$ cat src/rtl/alu_pkg.sv
// Shared definitions for the pipelined ALU: opcodes, flag bit positions,
// FSM state encoding and the flag packing helper.
package alu_pkg;

   localparam logic [3:0] OP_ADD   = 4'd0;
   localparam logic [3:0] OP_SUB   = 4'd1;
   localparam logic [3:0] OP_AND   = 4'd2;
   localparam logic [3:0] OP_OR    = 4'd3;
   localparam logic [3:0] OP_XOR   = 4'd4;
   localparam logic [3:0] OP_NOT   = 4'd5;
   localparam logic [3:0] OP_PASS1 = 4'd6;
   localparam logic [3:0] OP_PASS2 = 4'd7;
   localparam logic [3:0] OP_SHL   = 4'd8;
   localparam logic [3:0] OP_SHR   = 4'd9;
   localparam logic [3:0] OP_SAR   = 4'd10;
   localparam logic [3:0] OP_MUL   = 4'd11;
   localparam logic [3:0] OP_CMP   = 4'd12;

   localparam int FLG_Z  = 4;
   localparam int FLG_CY = 3;
   localparam int FLG_S  = 2;
   localparam int FLG_P  = 1;
   localparam int FLG_OV = 0;

   typedef enum logic {
      ST_IDLE = 1'b0,
      ST_MUL  = 1'b1
   } state_t;

   function automatic logic [4:0] pack_flags(input logic z, input logic cy, input logic s,
                                             input logic p, input logic ov);
      logic [4:0] f;
      f         = '0;
      f[FLG_Z]  = z;
      f[FLG_CY] = cy;
      f[FLG_S]  = s;
      f[FLG_P]  = p;
      f[FLG_OV] = ov;
      return f;
   endfunction

endpackage

$ cat src/rtl/alu_pipe_if.sv
// Request/result bundle between the operand mux (master) and the ALU (slave).
interface alu_pipe_if #(parameter int W = 16);

   logic         in_valid;
   logic         in_ready;
   logic [3:0]   opcode;
   logic [W-1:0] arg1;
   logic [W-1:0] arg2;
   logic [4:0]   in_flg;
   logic         out_valid;
   logic         out_ready;
   logic [W-1:0] res;
   logic [4:0]   out_flg;
   logic         wr_en;

   modport master (
      output in_valid, opcode, arg1, arg2, in_flg, out_ready,
      input  in_ready, out_valid, res, out_flg, wr_en
   );

   modport slave (
      input  in_valid, opcode, arg1, arg2, in_flg, out_ready,
      output in_ready, out_valid, res, out_flg, wr_en
   );

endinterface

$ cat src/rtl/alu_mul_seq.sv
// Sequential shift-add multiplier: the first iteration happens on the start
// edge, so done pulses W-1 edges later with the full product.
module alu_mul_seq #(
   parameter int W = 16
) (
   input  logic           clk,
   input  logic           rst,
   input  logic           start,
   input  logic [W-1:0]   a,
   input  logic [W-1:0]   b,
   output logic           done,
   output logic [2*W-1:0] prod
);

   localparam int CW = $clog2(W);

   logic [2*W-1:0] mcand_reg;
   logic [2*W-1:0] acc_reg;
   logic [W-1:0]   mplier_reg;
   logic [CW-1:0]  cnt_reg;
   logic           busy_reg;
   logic           done_reg;
   logic [2*W-1:0] addend;

   // Partial product for the current multiplier bit.
   genvar gi;
   generate
      for (gi = 0; gi < 2*W; gi++) begin : g_addend
         assign addend[gi] = mcand_reg[gi] & mplier_reg[0];
      end
   endgenerate

   always_ff @(posedge clk) begin
      if (rst) begin
         mcand_reg  <= '0;
         acc_reg    <= '0;
         mplier_reg <= '0;
         cnt_reg    <= '0;
         busy_reg   <= 1'b0;
         done_reg   <= 1'b0;
      end else begin
         done_reg <= 1'b0;
         if (start) begin
            acc_reg    <= b[0] ? {{W{1'b0}}, a} : '0;
            mcand_reg  <= {{(W-1){1'b0}}, a, 1'b0};
            mplier_reg <= b >> 1;
            cnt_reg    <= CW'(W-1);
            busy_reg   <= 1'b1;
         end else if (busy_reg) begin
            acc_reg    <= acc_reg + addend;
            mcand_reg  <= mcand_reg << 1;
            mplier_reg <= mplier_reg >> 1;
            cnt_reg    <= cnt_reg - CW'(1);
            if (cnt_reg == CW'(1)) begin
               busy_reg <= 1'b0;
               done_reg <= 1'b1;
            end
         end
      end
   end

   assign done = done_reg;
   assign prod = acc_reg;

endmodule

$ cat src/rtl/alu_pipe.sv
// Registered ALU with valid/ready handshakes; single-cycle ops complete on the
// accepting edge, MUL parks the FSM until the sequential multiplier finishes.
module alu_pipe
   import alu_pkg::*;
#(
   parameter int W = 16
) (
   input logic       clk,
   input logic       rst,
   alu_pipe_if.slave bus
);

   localparam int SHW = $clog2(W);

   state_t         state_reg;
   logic           out_valid_reg;
   logic           wr_en_reg;
   logic [W-1:0]   res_reg;
   logic [4:0]     flg_reg;

   logic           accept;
   logic           is_mul;
   logic           cin;
   logic [W-1:0]   a1;
   logic [W-1:0]   a2;
   logic [SHW-1:0] amt;
   logic [W:0]     sum_ext;
   logic [W:0]     diff_ext;
   logic [W:0]     shl_ext;
   logic [W:0]     shr_ext;
   logic [W:0]     sar_ext;
   logic signed [W:0] sar_src;

   logic [W-1:0]   alu_res;
   logic           alu_cy;
   logic           alu_ov;
   logic           alu_wr;
   logic [4:0]     alu_flg;

   logic           mul_done;
   logic [2*W-1:0] mul_prod;
   logic [W-1:0]   mul_lo;
   logic           mul_hi;
   logic [4:0]     mul_flg;

   assign bus.in_ready = (state_reg == ST_IDLE) & (~out_valid_reg | bus.out_ready);
   assign accept       = bus.in_valid & bus.in_ready;
   assign is_mul       = (bus.opcode == OP_MUL);

   assign cin = bus.in_flg[FLG_CY];
   assign a1  = bus.arg1;
   assign a2  = bus.arg2;
   assign amt = a2[SHW-1:0];

   // One guard bit on each shift catches the last bit shifted out as CY.
   assign sum_ext  = {1'b0, a1} + {1'b0, a2} + {{W{1'b0}}, cin};
   assign diff_ext = {1'b0, a1} - {1'b0, a2} - {{W{1'b0}}, cin};
   assign shl_ext  = {1'b0, a1} << amt;
   assign shr_ext  = {a1, 1'b0} >> amt;
   assign sar_src  = {a1, 1'b0};
   assign sar_ext  = sar_src >>> amt;

   always_comb begin
      alu_res = a1;
      alu_cy  = 1'b0;
      alu_ov  = 1'b0;
      alu_wr  = 1'b1;
      case (bus.opcode)
         OP_ADD: begin
            alu_res = sum_ext[W-1:0];
            alu_cy  = sum_ext[W];
            alu_ov  = (a1[W-1] == a2[W-1]) & (sum_ext[W-1] != a1[W-1]);
         end
         OP_SUB, OP_CMP: begin
            alu_res = diff_ext[W-1:0];
            alu_cy  = diff_ext[W];
            alu_ov  = (a1[W-1] != a2[W-1]) & (diff_ext[W-1] != a1[W-1]);
            alu_wr  = (bus.opcode != OP_CMP);
         end
         OP_AND:   alu_res = a1 & a2;
         OP_OR:    alu_res = a1 | a2;
         OP_XOR:   alu_res = a1 ^ a2;
         OP_NOT:   alu_res = ~a1;
         OP_PASS1: begin
            alu_res = a1;
            alu_cy  = cin;
         end
         OP_PASS2: begin
            alu_res = a2;
            alu_cy  = cin;
         end
         OP_SHL: begin
            alu_res = shl_ext[W-1:0];
            alu_cy  = shl_ext[W];
         end
         OP_SHR: begin
            alu_res = shr_ext[W:1];
            alu_cy  = shr_ext[0];
         end
         OP_SAR: begin
            alu_res = sar_ext[W:1];
            alu_cy  = sar_ext[0];
         end
         default: begin
            alu_res = a1;
         end
      endcase
      alu_flg = pack_flags(~|alu_res, alu_cy, alu_res[W-1], ^alu_res, alu_ov);
   end

   alu_mul_seq #(.W(W)) u_mul (
      .clk   (clk),
      .rst   (rst),
      .start (accept & is_mul),
      .a     (a1),
      .b     (a2),
      .done  (mul_done),
      .prod  (mul_prod)
   );

   assign mul_lo  = mul_prod[W-1:0];
   assign mul_hi  = |mul_prod[2*W-1:W];
   assign mul_flg = pack_flags(~|mul_lo, mul_hi, mul_lo[W-1], ^mul_lo, mul_hi);

   always_ff @(posedge clk) begin
      if (rst) begin
         state_reg     <= ST_IDLE;
         out_valid_reg <= 1'b0;
         res_reg       <= '0;
         flg_reg       <= '0;
         wr_en_reg     <= 1'b0;
      end else begin
         case (state_reg)
            ST_IDLE: begin
               if (accept && is_mul) begin
                  // Any pending result was consumed on this edge; nothing valid until MUL ends.
                  state_reg     <= ST_MUL;
                  out_valid_reg <= 1'b0;
               end else if (accept) begin
                  res_reg       <= alu_res;
                  flg_reg       <= alu_flg;
                  wr_en_reg     <= alu_wr;
                  out_valid_reg <= 1'b1;
               end else if (out_valid_reg && bus.out_ready) begin
                  out_valid_reg <= 1'b0;
               end
            end
            ST_MUL: begin
               if (mul_done) begin
                  res_reg       <= mul_lo;
                  flg_reg       <= mul_flg;
                  wr_en_reg     <= 1'b1;
                  out_valid_reg <= 1'b1;
                  state_reg     <= ST_IDLE;
               end
            end
            default: state_reg <= ST_IDLE;
         endcase
      end
   end

   assign bus.out_valid = out_valid_reg;
   assign bus.res       = res_reg;
   assign bus.out_flg   = flg_reg;
   assign bus.wr_en     = wr_en_reg;

endmodule

$ cat src/flat_wrapper.sv
// flat-port wrapper written by rule: the top's interface ports become plain ports
module alu_pipe_flat import alu_pkg::*;
#(
   parameter int W = 16
)
  (clk, rst, bus_in_valid, bus_opcode, bus_arg1, bus_arg2, bus_in_flg, bus_out_ready, bus_in_ready, bus_out_valid, bus_res, bus_out_flg, bus_wr_en);
  alu_pipe_if #(.W(W)) bus_i ();
  input logic clk;
  input logic rst;
  input wire logic [$bits(bus_i.in_valid)-1:0] bus_in_valid;
  input wire logic [$bits(bus_i.opcode)-1:0] bus_opcode;
  input wire logic [$bits(bus_i.arg1)-1:0] bus_arg1;
  input wire logic [$bits(bus_i.arg2)-1:0] bus_arg2;
  input wire logic [$bits(bus_i.in_flg)-1:0] bus_in_flg;
  input wire logic [$bits(bus_i.out_ready)-1:0] bus_out_ready;
  output wire logic [$bits(bus_i.in_ready)-1:0] bus_in_ready;
  output wire logic [$bits(bus_i.out_valid)-1:0] bus_out_valid;
  output wire logic [$bits(bus_i.res)-1:0] bus_res;
  output wire logic [$bits(bus_i.out_flg)-1:0] bus_out_flg;
  output wire logic [$bits(bus_i.wr_en)-1:0] bus_wr_en;
  assign bus_i.in_valid = bus_in_valid;
  assign bus_i.opcode = bus_opcode;
  assign bus_i.arg1 = bus_arg1;
  assign bus_i.arg2 = bus_arg2;
  assign bus_i.in_flg = bus_in_flg;
  assign bus_i.out_ready = bus_out_ready;
  assign bus_in_ready = bus_i.in_ready;
  assign bus_out_valid = bus_i.out_valid;
  assign bus_res = bus_i.res;
  assign bus_out_flg = bus_i.out_flg;
  assign bus_wr_en = bus_i.wr_en;
  alu_pipe #(.W(W)) u_core (.clk(clk), .rst(rst), .bus(bus_i));
endmodule
$ cat config.mk
export PLATFORM = ihp-sg13g2
export DESIGN_NAME = alu_pipe_flat
export DESIGN_NICKNAME = d
export VERILOG_FILES = /design/src/rtl/alu_pkg.sv /design/src/rtl/alu_pipe_if.sv /design/src/rtl/alu_mul_seq.sv /design/src/rtl/alu_pipe.sv /design/src/flat_wrapper.sv
export SDC_FILE = /design/constraint.sdc
export NUM_CORES = 1
export LEC_CHECK = 0
export BUFFER_PORTS_ARGS = -buffer_cell sg13g2_buf_1
export CAP_MARGIN = 10
export CORE_MARGIN = 22
export CORE_UTILIZATION = 35
export DETAILED_ROUTE_END_ITERATION = 8
export PLACE_DENSITY = 0.53
export REMOVE_ABC_BUFFERS = 1
export SLEW_MARGIN = 20
export SYNTH_ARGS = -nofsm -noshare
export SYNTH_HDL_FRONTEND = slang
export SYNTH_SLANG_ARGS = --single-unit
export TNS_END_PERCENT = 10
$ cat constraint.sdc
create_clock -name clk -period 3.05 [get_ports clk]
set_clock_uncertainty 0.1 [all_clocks]
set_input_delay 0.305 -clock clk [delete_from_list [all_inputs] [get_ports clk]]
set_output_delay 0.305 -clock clk [all_outputs]
set_load 0.02 [all_outputs]
; ---- Word-level counts from Yosys, hierarchy flattened
; Cells that the tools add are included.
[op_classes]
bitwise_logic = 44
n_eq_ne = 22
shift = 3
addsub = 6
reduce_logical = 17
muxes = 36
[op_table]
columns = cell, count
row1 = 16-bit one-hot mux with 10 select lines, 1
row2 = 16-bit 2-to-1 mux, 4
row3 = 32-bit 2-to-1 mux, 2
row4 = 16-bit OR reduction, 3
row5 = 1-bit AND, 36
row6 = 17-bit 2-to-1 mux, 2
row7 = 32-bit adder, 1
row8 = 16-bit one-hot mux with 2 select lines, 1
row9 = 16-bit parity, 2
row10 = 15-bit 2-to-1 mux, 2
row11 = 4-bit == test (second input constant), 5
row12 = 16-bit by 16-bit adder with 17-bit output, 1
row13 = 17-bit by 1-bit adder with 17-bit output, 1
row14 = 16-bit by 4-bit left shift with 17-bit output, 1
row15 = 17-bit by 4-bit right shift with 17-bit output, 1
row16 = 17-bit by 4-bit >>> shifter with 17-bit output, 1
row17 = 16-bit by 16-bit subtractor with 17-bit output, 1
row18 = 17-bit by 1-bit subtractor with 17-bit output, 1
row19 = 16-bit AND, 1
row20 = 4-bit by 3-bit == test with 1-bit output (second input constant), 4
row21 = 16-bit NOT, 1
row22 = 16-bit OR, 1
row23 = 16-bit bitwise XOR, 1
row24 = 5-bit 2-to-1 mux, 3
row25 = 24 further kinds, 51
[totals]
elab_cells = 140
input_bits = 45
output_inout_bits = 24
regBits = 108

; ---- Depth between registers and ports, before layout
; Gate-level depths: netlist of the first run.
[depth]
depth_word = 8
depth_mapped = 21
ltp_nobuf = 16

; ---- Modules after synthesis
; From an unflattened synthesis of the first run, not the netlist that was laid out.
[unflattened]
hier_cells = 1846
hier_area_um2 = 22528.7
[modules_own_cells]
columns = module, area_per_inst_um2, cells_per_inst, n_inst
row1 = alu_pipe, 11353.1, 1011, 1
row2 = alu_mul_seq, 11175.6, 835, 1

; ---- Worst setup path before layout of the first run
; No wires, ideal clock.
[synth_path]
path_kind = input-to-reg
startpoint = input port bus_arg2[0]
endpoint = register u_core.flg_reg[1] (netlist: u_core.bus.out_flg[1])
required_ns = 2.816
cell_stages = 18
slack_ns = 0.460
t_arrival_ns = 2.356
path_buffers = 3
setup_time_ns = 0.134
path_cell_list = buf_4 buf_4 buf_2 mux4_1 nand2_1 o21ai_1 a221oi_1 nand2_1 a221oi_1 xnor2_1 xnor2_1 xnor2_1 xnor2_1 xnor2_1 xnor2_1 nand3_1 o21ai_1 a221oi_1
[synth_between]
elab_chain_len = 7
word_cells_on_any_way = 15
cone_classes = add/sub: 4 / shift: 3 / mux: 4 / bitwise: 3 / reduce/logical: 1
[synth_lines]
columns = element, line
row1 = "start, declared", flat_wrapper.sv:13  ; input wire logic [$bits(bus_i.arg2)-1:0] bus_arg2;
row2 = 16-bit by 16-bit subtractor with 17-bit output or 16-bit by 16-bit adder with 17-bit output (tied branches), "alu_pipe.sv:57, alu_pipe.sv:56"
row3 = 17-bit by 1-bit subtractor with 17-bit output or 17-bit by 1-bit adder with 17-bit output (tied branches), "alu_pipe.sv:57, alu_pipe.sv:56"
row4 = 16-bit one-hot mux with 10 select lines (*), alu_pipe.sv:68  ; case (bus.opcode)
row5 = 16-bit parity (*), alu_pipe.sv:108  ; alu_flg = pack_flags(~|alu_res, alu_cy, alu_res[W-1], ^alu_res, alu_ov);
row6 = 5-bit 2-to-1 mux (*), alu_pipe.sv:139  ; end else if (accept) begin
row7 = 5-bit 2-to-1 mux (*), alu_pipe.sv:135  ; if (accept && is_mul) begin
row8 = 5-bit one-hot mux with 2 select lines (*), alu_pipe.sv:133  ; case (state_reg)
row9 = "end signal, assigned", alu_pipe.sv:141  ; flg_reg <= alu_flg;
row10 = "end signal, assigned", alu_pipe.sv:151  ; flg_reg <= mul_flg;
row11 = "end, declared", alu_pipe.sv:19  ; logic [4:0] flg_reg;
; Mark *: on every way between the ends. The rest lies on a longest branch, timed or not. The select of a mux whose other input is x is not followed.
; A chain may end at the register's enable or synchronous reset.

; ---- Worst setup path in the final report of the first run
[layout_path]
startpoint = input port bus_opcode[1]
endpoint = register u_core.flg_reg[1] (netlist: u_core.bus.out_flg[1])
[layout_between]
elab_chain_len = 7
word_cells_on_any_way = 21
cone_classes = eq/ne: 12 / mux: 4 / reduce/logical: 5
[layout_lines]
columns = element, line
row1 = "start, declared", flat_wrapper.sv:11  ; input wire logic [$bits(bus_i.opcode)-1:0] bus_opcode;
row2 = 4-bit by 1-bit == test with 1-bit output or 4-bit == test (tied branches), alu_pipe.sv:68
row3 = 2-bit OR reduction, alu_pipe.sv:68
row4 = 16-bit one-hot mux with 10 select lines, alu_pipe.sv:68
row5 = 16-bit parity, alu_pipe.sv:108
row6 = 5-bit 2-to-1 mux, alu_pipe.sv:139
row7 = 5-bit 2-to-1 mux, alu_pipe.sv:135
row8 = 5-bit one-hot mux with 2 select lines, alu_pipe.sv:133
; Parallel ways exist; a longest one is shown, timed or not. The select of a mux whose other input is x is not followed.

==> results of run 1 <==
routing by layer:
metal / GRT usage, % / up-vias
Metal4: 0.263 / 8
Metal1: - / 7075
Metal3: 14.8 / 424
Metal2: 22.1 / 6483
Metal5: 0 / -
cell families after synthesis:
kind of cell	Yosys count	synth area share, %
and+or+nand+nor	835	30.2
xor gates and xnor gates	133	8.41
buffers and inverters	312	10.1
other	1	0.0316
AOI/OAI and AO/OA	496	21.6
DFF	107	22.8
muxes	72	6.91
report_power, final:
part / internal, mW / switching [mW] / total (mW)
combinational: 0.374 / 0.592 / 0.966
sequential: 1.96 / 0.0228 / 1.98
clock: 0.791 / 0.450 / 1.24
total: 3.12 / 1.06 / 4.19
through the flow:
step / util (%) / setup TNS (ps) / setup WS, ps / power (mW) / std cells
2_1_floorplan: - / -3300 / -105 / 2.55 / 1811
3_3_place_gp: 37.9 / -41.4 / -41.4 / 2.94 / 2171
3_5_place_dp: 37.9 / -136 / -78.1 / 2.95 / 2171
4_1_cts: 39.1 / 0 / 287 / 4.21 / 2193
5_1_grt: 39.1 / 0 / 41.4 / 4.36 / 2193
6_report: 39.1 / 0 / 176 / 4.19 / 2193
layout by cell type (no fill, tap or decap), types with 30 or more instances in the layout:
| master | synthesis | final |
|---|---|---|
| nand2b_1 | 46 | 46 |
| nor2_1 | 287 | 287 |
| nor3_1 | 85 | 85 |
| and2_1 | 50 | 50 |
| o21ai_1 | 182 | 182 |
| tiehi | 1 | 107 |
| mux2_1 | 58 | 58 |
| dfrbpq_1 | 107 | 107 |
| nor2b_1 | 46 | 46 |
| inv_1 | 60 | 65 |
| a21oi_1 | 180 | 180 |
| buf_2 | 36 | 30 |
| buf_1 | 205 | 318 |
| xor2_1 | 44 | 44 |
| xnor2_1 | 89 | 89 |
| nand2_1 | 171 | 171 |
| a221oi_1 | 39 | 39 |
| nand3_1 | 58 | 58 |
| a21o_1 | 35 | 35 |
| a22oi_1 | 57 | 57 |
cell type report:
| class | instances | area [um^2] |
|---|---|---|
| fill | 4383 | 39500 |
| multi-input combinational | 1536 | 15400 |
| sequential | 107 | 5240 |
| timing repair buffer | 360 | 2810 |
| tie | 107 | 777 |
| clock buffer | 17 | 749 |
| inverter | 61 | 334 |
| clock inverter | 5 | 27.2 |
worst register-to-register path, stage by stage, from the launching register on:
cell,delay (ps)
dfrbpq_1,290
buf_2,180
buf_2,110
nand3_1,80
nand3_1,100
nor3_1,60
nand4_1,50
nand2_1,100
a221oi_1,300
a221oi_1,160
or4_1,280
or2_1,150
a221oi_1,150
nor2_1,70
xnor2_1,110
nor2_1,90
xnor2_1,110
nor2_1,40
path summary, 6_finish.rpt:
path / from / endpoint / cells past startpoint
setup / recovery: bus_opcode[1] / u_core.bus.out_flg[1]$_SDFFE_PP0P_ / 18
setup reg to reg: u_core.u_mul.mplier_reg[0]$_SDFFE_PP0P_ / u_core.u_mul.prod[31]$_SDFFE_PP0P_ / 17
hold / removal: rst / u_core.u_mul.mcand_reg[11]$_SDFFE_PP0P_ / 2
hold reg to reg: u_core.bus.res[10]$_SDFFE_PP0P_ / u_core.bus.res[10]$_SDFFE_PP0P_ / 2
==> flow_metrics.py, run 1 <==
metrics = {
    "global_route": {
        "grt_pass1_vias": 13900,
        "antenna_found_initial": 0,
        "groute.usage.overall_pct": 9.10,
        "grt_max_degree": 17,
        "gr-total-overflow": 0,
        "grt_pass1_wl_um": 95800,
    },
    "logic_synthesis": {
        "yosysTopAreaCellShare_pct": 22.8,
        "synth_seq_cells": 107,
        "synthTopCellsByCount": "287 x nor2_1, 205 x buf_1, 182 x o21ai_1",
        "synth_flop_cell": "dfrbpq_1",
        "ys_warn_count": 1,
        "ys_seq_area_share_pct": 22.8,
        "synth_most_common_cell": "nor2_1",
        "netlist_area_um2": 23000,
        "ys_types": 34,
        "syn-instance-count": 1956,
        "yosysTopAreaCell": "dfrbpq_1",
        "ys_top_cells_by_area": "dfrbpq_1 23%, nor2_1 9.1%, o21ai_1 7.2%, a21oi_1 7.1%, buf_1 6.5%",
        "postSynthAreaPerCell_um2": 11.7,
    },
    "run_status": {
        "status": "complete, but fails checks",
        "violations": "max-fanout violations",
    },
    "setup_path": {
        "end_kind": "flip-flop",
        "crit_required_ps": 3130,
        "cpPeakStageDelay_ps": 340,
        "cp-start-kind": "input port",
        "critical_path_class": "in -> reg",
        "r2r_slack_ps": 400,
        "crit_fanout": 8,
        "path_cells": "buf_1 -> buf_1 -> nor3_1 -> a21oi_1 -> a21oi_1 -> a21oi_1 -> a21oi_1 -> nor4_1 -> buf_1 -> xnor2_1 -> xnor2_1 -> xnor2_1 -> xnor2_1 -> xnor2_1 -> xnor2_1 -> nand3_1 -> o21ai_1 -> a221oi_1",
        "cp_num_buf_inv": 3,
        "worst_path_max_delay_cell": "nor4_1",
        "crit_top_cell": "xnor2_1",
        "crit_family": "XOR/XNOR gates",
        "cp.arrival_ps": 2950,
    },
    "timing": {
        "timing.hold.ws_ps": 179,
        "tightest_slew_ps": 409,
        "setup_viol": 0,
        "hold_viol_final": 0,
        "fin_crit_sh_pct": 94.2,
        "maxSlewHeadroom_pct": 83.7,
        "rsz0062_at_grt": "false",
        "fmax_mhz": 348,
        "slew_viol_final": 0,
        "drv_fanout": 1,
        "finalCriticalPeriod_ps": 2870,
    },
    "clocking": {
        "ctsResizeCount": 0,
        "ctsLongestPathBuffers": 2,
        "clk_latency_ps": 310,
        "post-cts-setup-buffer-count": 0,
        "htree_levels": 4,
        "cts_tree": "done",
        "clock_sinks": 107,
        "postCtsHoldBufs": 0,
        "clk_pin_slew_ps": 30,
        "cts-root-buf": "buf_8",
        "numCtsBuffers": 17,
    },
    "layout": {
        "drive_above_1_share_pct": 2.92,
        "largest_reg_flops": 32,
        "final_area_um2": 25300,
        "diodes": 0,
        "area_growth_pct": 10.4,
        "nets": 2235,
    },
    "routing": {
        "ant_nets": 0,
        "drt_iter0_drc": 973,
        "routed_wl_um": 62800,
        "dr.pass1.iters": 4,
        "top_layer": "Metal5",
        "via_per_inst": 6.38,
        "metal2Wirelength_um": 31300,
        "drc": 0,
        "wl_metal4_um": 2930,
        "vias": 14000,
        "dr_wl_metal3_um": 28400,
        "routedWlPerCell_um": 28.6,
    },
    "power_and_ir_drop": {
        "leakage_nw": 2520,
        "ir_drop_mv": 3.19,
        "powerDensity_nw_per_um2": 165,
    },
    "die": {
        "ios": 69,
        "std_cell_rows": 67,
        "die_w_um": 300,
        "nWellTaps": 0,
        "initial_utilization_pct": 35.4,
        "fp.dieH_um": 300,
        "core_area_um2": 64800,
        "dieArea_um2": 90100,
    },
    "hold_path": {
        "min_path_type": "in -> reg",
    },
    "placed_design": {
        "io_buffers": 64,
        "gp_congestion": 0.545,
        "place_area_um2": 24600,
        "place_hpwl_um": 52200,
    },
    "run": {
        "maxCapViolCount": 0,
    },
}
Note: power is estimated with default switching activity, not from simulation.
==> inputs of run 2 (changes only) <==
- clock period: 3.05 -> 3 ns (I/O delays scaled with it)
==> run 2 against run 1 <==
The flow still finishes with violations (max-fanout violations). Sequential cell count unchanged. Combinational power up 3.2%. Worst hold slack worse by 110 ps. Sequential power about the same. Count of clock-buffer cells in the layout stayed put. Via count grew 1.6%. Die area is the same.
==> flow_metrics.py, run 2 (synthesis results as in run 1) <==
metrics = {
    "timing": {
        "setup_viol": 0,
        "setup_tns_ps": 0,
        "maxSlewHeadroom_pct": 84.6,
        "drv_fanout": 1,
        "fmax_mhz": 367,
        "slew_viol_final": 0,
        "finalCriticalPeriod_ps": 2730,
        "rsz0062_at_grt": "false",
        "hold_viol_final": 0,
        "timing.hold.ws_ps": 72.7,
        "fin_crit_sh_pct": 90.9,
        "tightest_slew_ps": 387,
    },
    "routing": {
        "drc": 0,
        "dr.pass1.iters": 5,
        "dr_wl_metal3_um": 28800,
        "drt_iter0_drc": 1024,
        "metal2Wirelength_um": 31300,
        "ant_nets": 0,
        "routedWlPerCell_um": 28.5,
        "via_per_inst": 6.38,
        "vias": 14200,
        "wl_metal4_um": 3520,
        "routed_wl_um": 63600,
    },
    "die": {
        "std_cell_rows": 67,
        "initial_utilization_pct": 35.4,
        "fp.dieH_um": 300,
        "die_w_um": 300,
        "ios": 69,
        "core_area_um2": 64800,
        "nWellTaps": 0,
        "dieArea_um2": 90100,
    },
    "run_status": {
        "violations": "max-fanout violations",
        "status": "complete, but fails checks",
    },
    "run": {
        "maxCapViolCount": 0,
    },
    "layout": {
        "fin_util_pct": 39.5,
        "diodes": 0,
        "area_growth_pct": 11.5,
        "nets": 2270,
        "layout_common_cells": "347 x buf_1, 287 x nor2_1, 182 x o21ai_1, 180 x a21oi_1, 171 x nand2_1",
        "largest_reg_flops": 32,
        "layoutNonFillerInstCount": 2228,
        "final_area_um2": 25600,
        "seqCellArea_um2": 5240,
        "multiInputGateArea_um2": 15400,
        "drive_above_1_share_pct": 3.19,
        "num-fill-cells": 4406,
        "final_common_cell": "buf_1",
    },
    "global_route": {
        "antenna_found_initial": 0,
        "grt_pass1_wl_um": 97000,
        "grt_pass1_vias": 14000,
        "grt_max_degree": 17,
        "groute.usage.overall_pct": 9.24,
        "gr-total-overflow": 0,
    },
    "clocking": {
        "postCtsHoldBufs": 0,
        "cts_tree": "done",
        "ctsLongestPathBuffers": 2,
        "post-cts-setup-buffer-count": 0,
        "cts-root-buf": "buf_8",
        "htree_levels": 4,
        "ctsResizeCount": 0,
        "clk_pin_slew_ps": 30,
        "numCtsBuffers": 17,
        "clk_latency_ps": 310,
        "clock_sinks": 107,
    },
    "setup_path": {
        "r2r_start": "u_core.u_mul.mplier_reg[0]$_SDFFE_PP0P_",
        "end_kind": "flip-flop",
        "worst_path_max_delay_cell": "a221oi_1",
        "cp_num_cells": 19,
        "crit_top_cell": "xnor2_1",
        "crit_required_ps": 3080,
        "cp-start-kind": "input port",
        "crit_family": "XOR/XNOR gates",
        "critical_path_class": "in -> reg",
        "r2r-end": "u_core.u_mul.prod[31]$_SDFFE_PP0P_",
        "cp_num_buf_inv": 3,
        "r2r_slack_ps": 290,
        "worstSetupStartpoint": "bus_arg2[0]",
        "cp.arrival_ps": 2810,
        "cpPeakStageDelay_ps": 240,
        "rr_worst_depth": 18,
        "path_cells": "buf_1 -> buf_2 -> nand2b_1 -> o21ai_1 -> xnor2_1 -> a221oi_1 -> or3_1 -> o21ai_1 -> a221oi_1 -> buf_2 -> xnor2_1 -> xnor2_1 -> xnor2_1 -> xnor2_1 -> xnor2_1 -> xnor2_1 -> nand3_1 -> o21ai_1 -> a221oi_1",
        "worstSetupEndpoint": "u_core.bus.out_flg[1]$_SDFFE_PP0P_",
        "crit_fanout": 8,
    },
    "power_and_ir_drop": {
        "seq_power_share_pct": 47.2,
        "powerDensity_nw_per_um2": 167,
        "ir_drop_mv": 2.62,
        "p_switching_mw": 1.08,
        "power.share.combinational_pct": 23.4,
        "internal_power_mw": 3.18,
        "power_frac_clock_pct": 29.4,
        "leakage_nw": 2500,
        "switching_share_pct": 25.3,
    },
    "placed_design": {
        "place_area_um2": 24800,
        "place_hpwl_um": 52900,
        "io_buffers": 64,
        "dp_cells": 2206,
        "gp_congestion": 0.538,
    },
    "hold_path": {
        "hold_path.startpoint": "rst",
        "min_path_type": "in -> reg",
    },
}
-- run 2: changes by cell type in the layout (fill, tap and decap cells not counted) --
cell and delta:
buf_1 +29, buf_2 +7, buf_4 +1, buf_8 -2, nor4_1 -1, nor4_2 +1
-- run 2: cell type report --
cell class | count | area share (%)
inverter | 61 | 1.30
clock inverter | 5 | 0.106
timing repair buffer | 395 | 11.9
sequential | 107 | 20.5
tie | 107 | 3.03
multi-input combinational | 1536 | 60.2
clock buffer | 17 | 2.93
-- run 2: through the flow --
stage / total power, mW / worst slack (ps)
2_1_floorplan: 2.59 / -155
3_3_place_gp: 3.01 / -83.4
3_5_place_dp: 3.01 / -105
4_1_cts: 4.28 / 244
5_1_grt: 4.44 / 4.85
6_report: 4.26 / 273
-- run 2: power groups by stage --
stage | Sequential (mW) | Clock (mW) | Combinational, mW
floorplan | 2.05 | 0 | 0.541
global placement | 2.03 | 0 | 0.979
detailed placement | 2.03 | 0 | 0.981
CTS | 2.01 | 1.28 | 0.986
global route | 2.01 | 1.33 | 1.09
finish | 2.01 | 1.25 | 0.997
-- run 2: per-layer routing --
metal | global-route usage, % | up-vias | share of wire [%]
Metal5 | 0 | - | 0.079
Metal4 | 0.239 | 7 | 5.5
Metal3 | 14.9 | 486 | 45
Metal2 | 22.6 | 6581 | 49
Metal1 | - | 7145 | -
-- run 2: worst min-delay path by stage --
stage                                                    end  cells past startpoint
floorplan           u_core.u_mul.mplier_reg[14]$_SDFFE_PP0P_                      2
global placement              u_core.bus.res[1]$_SDFFE_PP0P_                      2
detailed placement        u_core.bus.out_flg[3]$_SDFFE_PP0P_                      2
CTS                          u_core.bus.res[10]$_SDFFE_PP0P_                      2
global route                 u_core.bus.res[10]$_SDFFE_PP0P_                      2
finish                       u_core.bus.res[10]$_SDFFE_PP0P_                      2
==> inputs of run 3 (changes only) <==
- CORE_UTILIZATION: 35 -> 30
- PLACE_DENSITY: 0.53 -> 0.47
- clock period: 3 -> 2.77 ns (I/O delays scaled with it)
==> run 3 against run 2 <==
The flow still finishes with violations (max-fanout violations). Sequential power is 8% higher. Worst setup slack worse by 180 ps. Utilization fell by 4.2 points. Combinational power rose by 18%. Sequential cell count did not move. Critical path depth is 1 higher. Global-route usage is 0.87 points lower. Power grew 11%. Register-to-register slack worse by 70 ps.
==> flow_metrics.py, run 3 (synthesis results as in run 1) <==
metrics = {
    "setup_path": {
        "crit_fanout": 8,
        "end_kind": "flip-flop",
        "cp.arrival_ps": 2760,
        "crit_required_ps": 2850,
        "cp-start-kind": "input port",
        "critical_path_class": "in -> reg",
    },
    "timing": {
        "finalCriticalPeriod_ps": 2680,
        "maxSlewHeadroom_pct": 82.8,
        "fin_crit_sh_pct": 96.7,
        "slew_viol_final": 0,
        "setup_tns_ps": 0,
        "tightest_slew_ps": 430,
        "hold_viol_final": 0,
        "rsz0062_at_grt": "true",
        "setup_viol": 0,
        "drv_fanout": 1,
        "fmax_mhz": 373,
    },
    "layout": {
        "area_growth_pct": 17.4,
        "drive_above_1_share_pct": 4.40,
        "layout_common_cells": "470 x buf_1, 286 x nor2_1, 182 x o21ai_1, 180 x a21oi_1, 171 x nand2_1",
        "diodes": 0,
        "largest_reg_flops": 32,
        "final_common_cell": "buf_1",
        "nets": 2427,
        "fin_util_pct": 35.3,
    },
    "global_route": {
        "grt_pass1_vias": 14500,
        "grt_pass1_wl_um": 101000,
        "groute.usage.overall_pct": 8.37,
        "grt_max_degree": 17,
        "gr-total-overflow": 0,
        "antenna_found_initial": 0,
    },
    "clocking": {
        "cts-root-buf": "buf_8",
        "clock_sinks": 107,
        "numCtsBuffers": 17,
        "clk_pin_slew_ps": 30,
        "postCtsHoldBufs": 0,
        "ctsLongestPathBuffers": 2,
        "cts_tree": "done",
        "htree_levels": 4,
        "clk_latency_ps": 310,
    },
    "placed_design": {
        "place_hpwl_um": 55100,
        "io_buffers": 64,
        "gp_congestion": 0.515,
    },
    "routing": {
        "drt_iter0_drc": 781,
        "via_per_inst": 6.03,
        "routed_wl_um": 65500,
        "drc": 0,
        "vias": 14400,
        "routedWlPerCell_um": 27.5,
        "ant_nets": 0,
        "dr.pass1.iters": 4,
    },
    "die": {
        "std_cell_rows": 73,
        "core_area_um2": 76300,
        "ios": 69,
        "nWellTaps": 0,
        "fp.dieH_um": 321,
        "initial_utilization_pct": 30.1,
        "die_w_um": 321,
        "dieArea_um2": 103000,
    },
    "run_status": {
        "status": "complete, but fails checks",
        "violations": "max-fanout violations",
    },
    "power_and_ir_drop": {
        "powerDensity_nw_per_um2": 175,
        "ir_drop_mv": 2.86,
        "leakage_nw": 3140,
    },
    "hold_path": {
        "min_path_type": "in -> reg",
    },
    "run": {
        "maxCapViolCount": 0,
    },
}
run 3: worst paths after layout:
path	from	end	slack, ps	cells past startpoint
max	bus_arg2[0]	u_core.bus.out_flg[1]$_SDFFE_PP0P_	90	20
min	rst	u_core.u_mul.mplier_reg[14]$_SDFFE_PP0P_	120	2
max reg2reg	u_core.u_mul.mcand_reg[2]$_SDFFE_PP0P_	u_core.u_mul.prod[31]$_SDFFE_PP0P_	220	16
min reg2reg	u_core.bus.res[14]$_SDFFE_PP0P_	u_core.bus.res[14]$_SDFFE_PP0P_	200	2
run 3: timing repair:
item | 4_1_cts | 5_1_grt
hold endpoints to repair | 0 | 0
resized for setup | 0 | 1
setup buffers | 0 | 1
endpoints found under the setup margin | 0 | 3
run 3: layout make-up:
| cell class | instances | area (um^2) |
|---|---|---|
| Clock buffer | 17 | 749 |
| Clock inverter | 5 | 27.2 |
| Fill cell | 5296 | 49300 |
| Inverter | 61 | 334 |
| Multi-Input combinational cell | 1536 | 15400 |
| Sequential cell | 107 | 5240 |
| Tie cell | 107 | 777 |
| Timing Repair Buffer | 552 | 4430 |
run 3: critical path: stages:
cell and delay (ps):
buf_1 100, buf_1 120, buf_8 100, mux2_1 170, mux2_1 150, nor2_1 70
nor2_1 80, a221oi_1 160, o21ai_1 110, a221oi_1 230, xnor2_1 170, xnor2_1 120
xnor2_1 120, xnor2_1 120, xnor2_1 170, buf_2 120, xnor2_1 120, nand3_1 110
o21ai_1 60, a221oi_1 90
run 3: metal layers:
layer,vias up,global-route usage (%),wire length [um]
Metal2,6548,20.3,33000
Metal5,-,0,47
Metal3,358,13.7,29800
Metal4,4,0.0912,2620
Metal1,7470,-,-
run 3: metrics by stage:
stage          hold WS, ps  power (mW)  instance area [um^2]  cells  worst slack, ps
2_1_floorplan          181        2.80                 21800   1811             -385
5_1_grt               97.9        4.96                 27000   2385             -101
3_3_place_gp           194        3.37                 26200   2362             -232
6_report               116        4.73                 27000   2385             92.6
3_5_place_dp           196        3.37                 26200   2362             -195
4_1_cts                116        4.77                 26900   2384             73.8
run 3: where the power goes:
group | switching (mW) | internal (mW) | total, mW
logic | 0.689 | 0.494 | 1.18
clock network | 0.492 | 0.872 | 1.37
registers | 0.0235 | 2.15 | 2.18
